## src/rtl/cdb_arbiter.sv

```systemverilog
// Result FIFO per source, round-robin onto one registered CDB; result accepted at edge E is broadcast after E+1.
// src_ready comes only from registered FIFO count; the CDB has no backpressure. CDB_PERF_COUNTERS_EN adds perf counters.
module cdb_arbiter #(
    parameter int NUM_SRC    = 8,
    parameter int XLEN       = 32,
    parameter int TAG_W      = $clog2(NUM_SRC),
    parameter int FIFO_DEPTH = 2
) (
    input  logic                    CLOCK_50,
    input  logic                    RSTN_N,
    input  logic [NUM_SRC-1:0]      src_valid,
    input  logic [NUM_SRC*XLEN-1:0] src_data,
    output logic [NUM_SRC-1:0]      src_ready,
    input  logic                    flush,
    output logic                    cdb_valid,
    output logic [TAG_W-1:0]        cdb_tag,
`ifdef CDB_PERF_COUNTERS_EN
    output logic [XLEN-1:0]         cdb_data,
    output logic [31:0]             perf_grants,
    output logic [31:0]             perf_stalls
`else
    output logic [XLEN-1:0]         cdb_data
`endif
);
    localparam int PTR_W = $clog2(FIFO_DEPTH);
    localparam int CNT_W = PTR_W + 1;

    logic [XLEN-1:0]  mem_q    [NUM_SRC][FIFO_DEPTH];
    logic [PTR_W-1:0] wr_ptr_q [NUM_SRC];
    logic [PTR_W-1:0] rd_ptr_q [NUM_SRC];
    logic [CNT_W-1:0] cnt_q    [NUM_SRC];
    logic [TAG_W-1:0] rr_ptr_q;
    logic             cdb_valid_q;
    logic [TAG_W-1:0] cdb_tag_q;
    logic [XLEN-1:0]  cdb_data_q;

    logic [NUM_SRC-1:0] push;
    logic [NUM_SRC-1:0] pop;
    logic               grant_vld;
    logic [TAG_W-1:0]   grant_idx;
    logic [TAG_W-1:0]   idx;
    logic [XLEN-1:0]    head_dat;

    // Slot 0 is the reserved "no producer" tag: never ready, so its FIFO stays empty.
    always_comb begin
        src_ready[0] = 1'b0;
        for (int k = 1; k < NUM_SRC; k++) begin
            src_ready[k] = (cnt_q[k] != CNT_W'(FIFO_DEPTH));
        end
        push = src_valid & src_ready & {NUM_SRC{~flush}};
    end

    // Search starts just after the last winner and ends on it, so a lone busy source keeps winning.
    always_comb begin
        grant_vld = 1'b0;
        grant_idx = '0;
        idx       = '0;
        for (int i = 1; i <= NUM_SRC; i++) begin
            idx = rr_ptr_q + TAG_W'(i);
            if (!grant_vld && (idx != '0) && (cnt_q[idx] != '0)) begin
                grant_vld = 1'b1;
                grant_idx = idx;
            end
        end
        head_dat = mem_q[grant_idx][rd_ptr_q[grant_idx]];
        pop = '0;
        if (grant_vld && !flush) begin
            pop[grant_idx] = 1'b1;
        end
    end

    always_ff @(posedge CLOCK_50) begin
        for (int k = 0; k < NUM_SRC; k++) begin
            if (push[k]) begin
                mem_q[k][wr_ptr_q[k]] <= src_data[k*XLEN +: XLEN];
            end
        end
    end

    always_ff @(posedge CLOCK_50 or negedge RSTN_N) begin
        if (!RSTN_N) begin
            for (int k = 0; k < NUM_SRC; k++) begin
                wr_ptr_q[k] <= '0;
                rd_ptr_q[k] <= '0;
                cnt_q[k]    <= '0;
            end
            rr_ptr_q    <= '0;
            cdb_valid_q <= 1'b0;
            cdb_tag_q   <= '0;
            cdb_data_q  <= '0;
        end else if (flush) begin
            for (int k = 0; k < NUM_SRC; k++) begin
                wr_ptr_q[k] <= '0;
                rd_ptr_q[k] <= '0;
                cnt_q[k]    <= '0;
            end
            cdb_valid_q <= 1'b0;
            cdb_tag_q   <= '0;
            cdb_data_q  <= '0;
        end else begin
            for (int k = 0; k < NUM_SRC; k++) begin
                if (push[k]) wr_ptr_q[k] <= wr_ptr_q[k] + PTR_W'(1);
                if (pop[k])  rd_ptr_q[k] <= rd_ptr_q[k] + PTR_W'(1);
                if (push[k] && !pop[k]) begin
                    cnt_q[k] <= cnt_q[k] + CNT_W'(1);
                end else if (!push[k] && pop[k]) begin
                    cnt_q[k] <= cnt_q[k] - CNT_W'(1);
                end
            end
            cdb_valid_q <= grant_vld;
            cdb_tag_q   <= grant_vld ? grant_idx : '0;
            cdb_data_q  <= grant_vld ? head_dat : '0;
            if (grant_vld) begin
                rr_ptr_q <= grant_idx;
            end
        end
    end

    assign cdb_valid = cdb_valid_q;
    assign cdb_tag   = cdb_tag_q;
    assign cdb_data  = cdb_data_q;

`ifdef CDB_PERF_COUNTERS_EN
    logic [31:0] perf_grants_q;
    logic [31:0] perf_stalls_q;
    logic        stall;

    assign stall = |(src_valid[NUM_SRC-1:1] & ~src_ready[NUM_SRC-1:1]);

    // Counters only saturate; flush deliberately leaves them alone.
    always_ff @(posedge CLOCK_50 or negedge RSTN_N) begin
        if (!RSTN_N) begin
            perf_grants_q <= '0;
            perf_stalls_q <= '0;
        end else begin
            if (cdb_valid_q && (perf_grants_q != '1)) perf_grants_q <= perf_grants_q + 32'd1;
            if (stall && (perf_stalls_q != '1))       perf_stalls_q <= perf_stalls_q + 32'd1;
        end
    end

    assign perf_grants = perf_grants_q;
    assign perf_stalls = perf_stalls_q;
`endif
endmodule

```

## config.mk

```make
export PLATFORM = ihp-sg13g2
export DESIGN_NAME = cdb_arbiter
export DESIGN_NICKNAME = d
export VERILOG_FILES = /design/src/rtl/cdb_arbiter.sv
export SDC_FILE = /design/constraint.sdc
export NUM_CORES = 1
export LEC_CHECK = 0
export BUFFER_PORTS_ARGS = -buffer_cell sg13g2_buf_2
export CORE_MARGIN = 20
export CORE_UTILIZATION = 53
export CTS_CLUSTER_DIAMETER = 80
export DETAILED_ROUTE_END_ITERATION = 10
export PLACE_DENSITY = 0.83
export SLEW_MARGIN = 20
export SYNTH_ARGS = -nofsm -noshare
export SYNTH_HDL_FRONTEND = slang
export SYNTH_SLANG_ARGS = --single-unit
```

## constraint.sdc

```tcl
create_clock -name CLOCK_50 -period 2.3 [get_ports CLOCK_50]
set_clock_uncertainty 0.1 [all_clocks]
set_input_delay 0.69 -clock CLOCK_50 [delete_from_list [all_inputs] [get_ports CLOCK_50]]
set_output_delay 0.69 -clock CLOCK_50 [all_outputs]
set_load 0.01 [all_outputs]
```

==> results.yml, run 1 <==
worst_hold_path:
  min_path_type: "register to register"
logic_synthesis:
  syn_inst: 1834
  syn_avg_cell_area_um2: 24.6
  seq_area_frac_synth_pct: 56.1
  synth_top_area_share_pct: 56.1
  syn_area_um2: 45100
  synth_ff_type: "dfrbpq_1"
  yosysMostFrequentCell: "mux2_1"
  synthTopCellsByCount: "mux2_1 (540), dfrbpq_1 (516), nor2_1 (84)"
  synth_top_area_cell: "dfrbpq_1"
  yosysWarnings: 2
  synth_area_leaders: "dfrbpq_1 (56%), mux2_1 (22%), mux4_1 (5.5%)"
  synth-seq-cells: 516
  ys_types: 44
final_layout:
  n_fill_cell: 3308
  num-nets-final: 3146
  syn2layout_area_growth_pct: 29.3
  antennaDiodeCount: 0
  register_area_um2: 25300
  drive_above_1_share_pct: 22.1
  multi_input_area_um2: 17700
cts:
  htreeDepth: 4
  cts_tree: "built"
  cts_buffers: 82
  insertion_delay_ps: 330
  cts_hold_buf: 0
  clockRootBuffer: "buf_16"
  clk_pin_slew_ps: 30
  clock-sinks: 516
  clock_path_buffers: 3
setup_path:
  worstPathArrival_ps: 2780
  crit_type: "register to register"
  cp_max_fo: 8
  crit_required_ps: 2390
  rrSetupSlack_ps: -400
  crit_end: "cnt_q[1]"
  r2r_cells: 21
  crit_path_end_kind: "register"
  startpoint: "rr_ptr_q[0]"
  startpoint_type: "register"
  reg2reg_from: "rr_ptr_q[0]"
  regToRegEndpoint: "cnt_q[1]"
detailed_routing:
  ant_nets: 0
  drtPass1Iterations: 4
  wire_per_inst_um: 38.7
  wirelength_um: 112000
  drt_iter0_drc: 1278
  via_count: 18200
  drc: 0
  vias_per_cell: 6.30
floorplanning:
  die_w_um: 332
  rows: 76
  dieArea_um2: 110000
  tapCellCount: 0
  ios: 311
  start_util_pct: 53.9
  core_area_um2: 83700
  die_y_um: 332
run_status:
  status: "finished with violations"
  violations: "fanout limit, setup timing"
placed_design:
  dp_hpwl_um: 85100
  gp_congestion: 0.548
  numPortBuffers: 276
global_route:
  antenna_found_initial: 0
  grt_pass1_vias: 19100
  grt-ovfl-total: 0
  grt_pass1_wl_um: 158000
  grt.total_usage_pct: 12.7
  grt_max_degree: 17
sta:
  rsz0062_at_grt: "true"
  max-slew-margin-rel_pct: 78.5
  timing_hold_violations_final: 0
  setup_viol: 53
  worstMarginPinSlew_ps: 538
  maxSlewViolCount: 0
  whs_ps: 207
  timing.final.crit_share_pct: 117
  period_needed_ps: 2700
  drv_fanout: 1
  fin_ws_ps: -399
  fmax_ghz: 0.371
job:
  maxCapViolCount: 0
## how the worst min path moves through the flow
stage,from,end,slack [ps],depth (start not counted)
finish,rd_ptr_q[7],rd_ptr_q[7],210,1
global route,rd_ptr_q[7],rd_ptr_q[7],220,1
CTS,rd_ptr_q[7],rd_ptr_q[7],190,1
detailed placement,rd_ptr_q[7],rd_ptr_q[7],180,1
global placement,rd_ptr_q[7],rd_ptr_q[7],170,1
floorplan,rd_ptr_q[7],rd_ptr_q[7],160,1
## registers in the layout, summed over array words and instances (netlist names)
signal / cells
cdb_tag: 3
cnt_q: 14
rr_ptr_q: 3
wr_ptr_q: 7
cdb_data: 32
cdb_valid: 1
rd_ptr_q: 8
mem_q: 448
## critical path, stage by stage (launching register included)
cell	delay [ps]
dfrbpq_2	200
buf_8	90
buf_16	70
buf_1	80
nor2_2	70
a22oi_1	120
and2_1	120
a221oi_1	270
buf_1	130
nand2_1	50
a21o_1	140
and2_2	130
buf_8	100
buf_1	80
nor3_2	100
buf_8	130
buf_1	90
nand2_2	90
buf_8	100
nand3_1	70
nand3b_1	110
a21oi_1	100
## layout make-up
| class | count | area share (%) |
|---|---|---|
| clock buffer | 98 | 7.59 |
| clock inverter | 1 | 0.00934 |
| inverter | 39 | 0.405 |
| multi-input combinational | 1110 | 30.4 |
| sequential | 516 | 43.4 |
| tie | 449 | 5.59 |
| timing repair buffer | 681 | 12.6 |
## what timing repair did
item / 4_1_cts / 5_1_grt
pin swaps: 53 / 26
endpoints found under the setup margin: 54 / 54
cloned: 0 / 0
setup buffers: 37 / 19
resized for setup: 92 / 33
## cell families (layout without fill, tap and decap cells)
kind of cell	Yosys count	count (layout)	share of synthesized area, %
buffers and inverters	206	819	4.97
and+or+nand+nor	316	316	6.64
xor gates and xnor gates	24	24	0.773
muxes	605	605	27.2
AOI/OAI and AO/OA	165	165	4.29
DFF	516	516	56.1
other	2	449	0.0322
## metrics by stage
stage          cells  utilization [%]  setup slack [ps]  cell area (µm²)  TNS, ps
6_report        2894             69.6              -399            58300   -14190
3_3_place_gp    2744             62.8              -329            52500   -12120
5_1_grt         2894             69.6              -505            58300   -21610
3_5_place_dp    2745             62.8              -524            52600   -22620
2_1_floorplan   2281                -             -26.7            48300     -341
4_1_cts         2878             69.2              -236            58000    -7660
## layout by cell type (no fill, tap or decap), types with 28 or more instances in the layout
cell	Yosys	final
mux2_1	540	539
dfrbpq_1	516	514
tiehi	1	448
buf_2	36	341
buf_1	77	229
buf_16	5	113
nor2_1	84	70
mux4_1	65	65
buf_8	22	57
a22oi_1	54	54
buf_4	27	39
nand2_1	41	38
a221oi_1	35	35
a21o_1	34	34
nand3_1	33	33
inv_1	37	29
nor2_2	14	28
## routing by layer
layer | vias to the layer above | global-route usage (%) | wire length (µm)
Metal1 | 8806 | - | -
Metal2 | 8749 | 30.3 | 55900
Metal5 | - | 0 | 57
Metal3 | 661 | 20.9 | 50600
Metal4 | 23 | 0.702 | 5450
Power of run 1 is left out: the tool's default activity adds up to more than one toggle a clock period on the data nets, which glitch-free logic cannot reach.
==> run 2, diff against run 1 <==
--- a/config.mk
+++ b/config.mk
@@ -7,10 +7,10 @@
 export LEC_CHECK = 0
 export BUFFER_PORTS_ARGS = -buffer_cell sg13g2_buf_2
 export CORE_MARGIN = 20
-export CORE_UTILIZATION = 53
+export CORE_UTILIZATION = 35
 export CTS_CLUSTER_DIAMETER = 80
 export DETAILED_ROUTE_END_ITERATION = 10
-export PLACE_DENSITY = 0.83
+export PLACE_DENSITY = 0.59
 export SLEW_MARGIN = 20
 export SYNTH_ARGS = -nofsm -noshare
 export SYNTH_HDL_FRONTEND = slang
==> run 2 against run 1 <==
Compared with the run above:
- global-route usage down 3.6 points
- the flow still finishes with violations (fanout limit, setup timing)
- sequential share of layout area up 0.29 points
- maximum frequency up 3.6%
- worst hold slack worse by 22 ps
- critical endpoint is now cdb_data[6]
- critical path depth down 3
- routed wire length up 0.76%
- non-clock buffer count down 2
- critical path type unchanged
- via count down 7.1%
- core utilization down 24 points
- register-to-register slack better by 90 ps
- flip-flop and latch count unchanged
- final cell count about the same
==> results.yml, run 2 (synthesized netlist as in run 1, its figures left out) <==
run_status:
  status: "finished with violations"
  violations: "fanout limit, setup timing"
cts:
  clock-sinks: 516
  clockRootBuffer: "buf_16"
  htreeDepth: 4
  clock_path_buffers: 3
  cts_tree: "built"
  clk_pin_slew_ps: 30
  insertion_delay_ps: 350
  cts_buffers: 84
  cts_hold_buf: 0
sta:
  setup_viol: 52
  timing_hold_violations_final: 0
  maxSlewViolCount: 0
  max-slew-margin-rel_pct: 86.4
  worstMarginPinSlew_ps: 342
  fmax_ghz: 0.384
  fin_ws_ps: -304
  timing.final.crit_share_pct: 113
  drv_fanout: 1
  rsz0062_at_grt: "true"
  period_needed_ps: 2600
final_layout:
  syn2layout_area_growth_pct: 28.4
  antennaDiodeCount: 0
  layout_common_cells: "mux2_1 (540), dfrbpq_1 (512), tiehi (448), buf_2 (361), buf_1 (227)"
  fin_cells: 2896
  largest_register_ffs: 448
  drive_above_1_share_pct: 21.7
  num-nets-final: 3146
  final_common_cell: "mux2_1"
detailed_routing:
  wire_per_inst_um: 39.0
  ant_nets: 0
  wl_metal2_um: 55500
  drc: 0
  wirelength_um: 113000
  wl_metal4_um: 1900
  vias_per_cell: 5.85
  via_count: 17000
  drtPass1Iterations: 4
  drt_iter0_drc: 781
  route.metal3.wl_um: 55400
placed_design:
  numPortBuffers: 276
  gp_congestion: 0.523
  dp_hpwl_um: 91600
  placed_cells: 2763
worst_hold_path:
  holdPathEnd: "rd_ptr_q[7]"
  hp-start: "rd_ptr_q[7]"
  hold_depth: 1
  min_path_type: "register to register"
setup_path:
  worst-path-buf-inv: 7
  crit_required_ps: 2410
  r2r_cells: 18
  path_cells: "buf_2, nor2b_1, a221oi_1, buf_1, a21oi_1, or4_1, a21o_1, buf_1, and4_1, nor2_2, a221oi_1, buf_1, buf_1, a21oi_2, buf_8, buf_1, nor4_1, a21o_1"
  cp_max_fo: 7
  regToRegEndpoint: "cdb_data[6]"
  rrSetupSlack_ps: -300
  cp_slowest_cell: "dfrbpq_2"
  timing.critical_path.mode_cell: "buf_1"
  reg2reg_from: "rr_ptr_q[0]"
  cp_top_family: "compound AO/OA/AOI/OAI gates"
  startpoint_type: "register"
  critical-path-max-stage-delay_ps: 250
  crit_type: "register to register"
  worstPathArrival_ps: 2710
  startpoint: "rr_ptr_q[0]"
  crit_path_end_kind: "register"
floorplanning:
  tapCellCount: 0
  core_area_um2: 127000
  ios: 311
  rows: 94
  die_y_um: 399
  die_w_um: 399
  dieArea_um2: 159000
  start_util_pct: 35.4
global_route:
  grt_pass1_wl_um: 159000
  grt_pass1_vias: 18800
  antenna_found_initial: 0
  grt_max_degree: 17
  grt-ovfl-total: 0
  grt.total_usage_pct: 9.10
job:
  maxCapViolCount: 0
-- run 2: changes by cell type in the layout (fill, tap and decap cells not counted), moves of 2 or more --
cell / change
dfrbpq_2: +2
inv_4: +2
buf_16: -10
inv_2: -2
buf_1: -2
buf_4: -16
buf_2: +20
nor2_2: -6
nor2b_1: +3
dfrbpq_1: -2
buf_8: +8
nor2b_2: -3
inv_1: +2
nor2_1: +6
-- run 2: worst reg2reg max path, delay by kind of cell (launching register included) --
family / cells / stage delay, ps
buf+inv: 7 / 700
compound gates: 6 / 770
flops: 1 / 250
simple gates: 5 / 680
-- run 2: final cells by class --
type	instances	area, µm²
Timing Repair Buffer	679	6970
Inverter	39	232
Multi-Input combinational cell	1110	17600
Clock buffer	100	4490
Clock inverter	3	27.2
Fill cell	7200	69500
Tie cell	449	3260
Sequential cell	516	25300
-- run 2: how the worst max path moves through the flow --
stage                   endpoint  slack, ps  cells past startpoint
CTS                  cdb_data[9]       -280                     17
global route         cdb_data[9]       -490                     19
global placement     cdb_data[9]       -350                     17
finish               cdb_data[6]       -300                     18
detailed placement  cdb_data[18]       -610                     18
floorplan           cdb_data[18]        -30                     17
-- run 2: stage by stage --
stage | setup WS (ps) | util [%] | instance area (µm²) | hold slack (ps) | setup TNS (ps)
2_1_floorplan | -26.7 | - | 48300 | 158 | -341
3_5_place_dp | -609 | 41.4 | 52700 | 175 | -17380
3_3_place_gp | -349 | 41.4 | 52700 | 169 | -11890
6_report | -304 | 45.4 | 57900 | 186 | -9140
4_1_cts | -285 | 45.2 | 57600 | 183 | -9330
5_1_grt | -490 | 45.4 | 57900 | 195 | -19550
-- run 2: repair_timing --
item,4_1_cts,5_1_grt
endpoints found under the setup margin,54,56
setup buffers,19,15
gates cloned,0,0
resized for setup,29,40
endpoints found under the hold margin,0,0
pin swaps,15,20
-- run 2: metal layers --
layer / GRT usage [%] / vias up / share of wire, %
Metal5: 0 / - / 0.051
Metal4: 0.0369 / 5 / 1.7
Metal3: 16.3 / 294 / 49
Metal2: 20.3 / 7834 / 49
Metal1: - / 8819 / -
Power of run 2 is left out for the same reason.
==> run 3, diff against run 2 <==
--- a/config.mk
+++ b/config.mk
@@ -5,6 +5,7 @@
 export SDC_FILE = /design/constraint.sdc
 export NUM_CORES = 1
 export LEC_CHECK = 0
+export ABC_AREA = 1
 export BUFFER_PORTS_ARGS = -buffer_cell sg13g2_buf_2
 export CORE_MARGIN = 20
 export CORE_UTILIZATION = 35
==> run 3 against run 2 <==
Compared with the run above:
- the flow still finishes with violations (fanout limit, setup timing)
- register-to-register slack improved by 20 ps
- area after synthesis increased by 4.2%
- routed wire length up 6.0%
- core utilization up 2.2 points
- count of clock-buffer cells in the layout shrank 1
- highest routed layer is now Metal4
==> results.yml, run 3 <==
sta:
  fin_ws_ps: -288
  whs_ps: 182
  fmax_ghz: 0.386
  max-slew-margin-rel_pct: 87.0
  drv_fanout: 1
  setup_viol: 52
  timing.final.crit_share_pct: 113
  worstMarginPinSlew_ps: 326
  period_needed_ps: 2590
  maxSlewViolCount: 0
  timing_hold_violations_final: 0
  rsz0062_at_grt: "true"
global_route:
  grt_max_degree: 17
  grt-ovfl-total: 0
  grt_pass1_wl_um: 171000
  antenna_found_initial: 0
  grt_pass1_vias: 23200
  grt.total_usage_pct: 9.18
cts:
  clock_path_buffers: 3
  cts_buffers: 84
  cts_tree: "built"
  clock-sinks: 518
  cts_hold_buf: 0
  insertion_delay_ps: 340
  htreeDepth: 4
  clockRootBuffer: "buf_16"
  clk_pin_slew_ps: 20
worst_hold_path:
  hold_depth: 2
  min_path_type: "register to register"
  holdPathEnd: "mem_q[7][44]"
  hp-start: "mem_q[7][44]"
logic_synthesis:
  synthTopCellsByCount: "nand2_1 (1002), dfrbpq_1 (518), o21ai_1 (512)"
  yosysMostFrequentCell: "nand2_1"
  synth_xor_area_share_pct: 0.216
  synth-compound-area-share_pct: 12.6
  synth_top_area_cell: "dfrbpq_1"
  synthSimpleGateAreaFrac_pct: 25.0
  syn_avg_cell_area_um2: 14.8
  synthMuxAreaShare_pct: 0.0772
  syn_area_um2: 47000
  synth_comb_area_leader: "simple AND/OR/NAND/NOR gates"
  synth_top_area_share_pct: 54.0
  seq_area_frac_synth_pct: 54.0
  syn_inst: 3176
  ys_types: 34
  synth_area_leaders: "dfrbpq_1 (54%), nand2_1 (15%), o21ai_1 (9.9%)"
  synth-seq-cells: 518
  synth_ff_type: "dfrbpq_1"
  yosysWarnings: 2
floorplanning:
  core_area_um2: 133000
  start_util_pct: 35.4
  die_y_um: 406
  die_w_um: 406
  dieArea_um2: 165000
  rows: 96
  tapCellCount: 0
  ios: 311
run_status:
  violations: "fanout limit, setup timing"
  status: "finished with violations"
detailed_routing:
  drt_iter0_drc: 1068
  drtPass1Iterations: 5
  wire_per_inst_um: 27.3
  vias_per_cell: 5.22
  wirelength_um: 120000
  drc: 0
  via_count: 22900
  ant_nets: 0
  route.metal3.wl_um: 49900
  wl_metal4_um: 2850
  wl_metal2_um: 66900
final_layout:
  n_fill_cell: 7978
  drive_above_1_share_pct: 21.1
  syn2layout_area_growth_pct: 34.7
  final_common_cell: "nand2_1"
  num-nets-final: 4626
  largest_register_ffs: 448
  multi_input_area_um2: 18800
  antennaDiodeCount: 0
  register_area_um2: 25400
  layout_common_cells: "nand2_1 (861), dfrbpq_1 (515), o21ai_1 (512), tiehi (448), buf_2 (364)"
  fin_util_pct: 47.7
setup_path:
  rrSetupSlack_ps: -290
  crit_required_ps: 2430
  reg2reg_from: "rr_ptr_q[0]"
  cp_max_fo: 8
  timing.critical_path.mode_cell: "buf_8"
  crit_path_end_kind: "register"
  worstPathArrival_ps: 2710
  crit_type: "register to register"
  startpoint_type: "register"
  regToRegEndpoint: "cdb_data[21]"
  r2r_cells: 31
  critical-path-max-stage-delay_ps: 220
  cp_slowest_cell: "dfrbpq_2"
placed_design:
  dp_hpwl_um: 97700
  numPortBuffers: 276
  gp_congestion: 0.529
job:
  maxCapViolCount: 0
[run 3: through the flow]
step / std cells / setup WS, ps / setup TNS (ps) / area [µm²]
after floorplan: 3623 / 77.5 / 0 / 50200
after global placement: 4209 / -532 / -17930 / 56000
after detailed placement: 4209 / -512 / -18270 / 56000
after CTS: 4361 / -315 / -12310 / 62400
after global routing: 4378 / -497 / -22680 / 63300
final: 4378 / -288 / -11000 / 63300
[run 3: cell families (layout without fill, tap and decap cells)]
logic type | after synthesis | after routing
and+or+nand+nor | 1505 | 1505
AOI/OAI and AO/OA | 647 | 647
DFF | 518 | 518
buffers and inverters | 495 | 1250
xor gates and xnor gates | 7 | 7
other | 2 | 449
muxes | 2 | 2
[run 3: worst max-delay path: cells and delay by family, from the launching register on]
family / cells / cell delay, ps
AND/OR/NAND/NOR: 19 / 1100
buffers and inverters: 10 / 870
flip-flops: 1 / 220
XOR/XNOR: 1 / 120
AO/OA/AOI/OAI: 1 / 50
[run 3: timing repair]
| item | 4_1_cts | 5_1_grt |
|---|---|---|
| setup buffers | 54 | 32 |
| gates resized for setup | 248 | 165 |
| hold endpoints to repair | 0 | 0 |
| endpoints found under the setup margin | 54 | 58 |
| gates cloned | 0 | 0 |
| pin swaps | 63 | 66 |
[run 3: cell type report]
cell class	count	area share, %
clock inverter	6	0.0688
sequential	518	40.1
inverter	283	2.59
clock buffer	99	7.03
timing repair buffer	862	15.4
multi-input combinational	2161	29.7
tie	449	5.15
[run 3: worst max-delay path by stage]
stage	from	to	cells past startpoint
final	rr_ptr_q[0]	cdb_data[21]	31
after detailed placement	rr_ptr_q[0]	cdb_data[1]	30
after global routing	rr_ptr_q[0]	cdb_data[18]	28
after floorplan	rr_ptr_q[0]	cdb_data[0]	26
after CTS	rr_ptr_q[0]	cdb_data[18]	29
after global placement	rr_ptr_q[0]	cdb_data[1]	27
[run 3: layer usage]
layer	GRT usage, %	vias up	part of all wire, %
Metal1	-	12400	-
Metal2	23.4	10100	56
Metal3	14.2	343	42
Metal4	0.0938	0	2.4
Metal5	0	-	0
Power of run 3 is left out for the same reason.
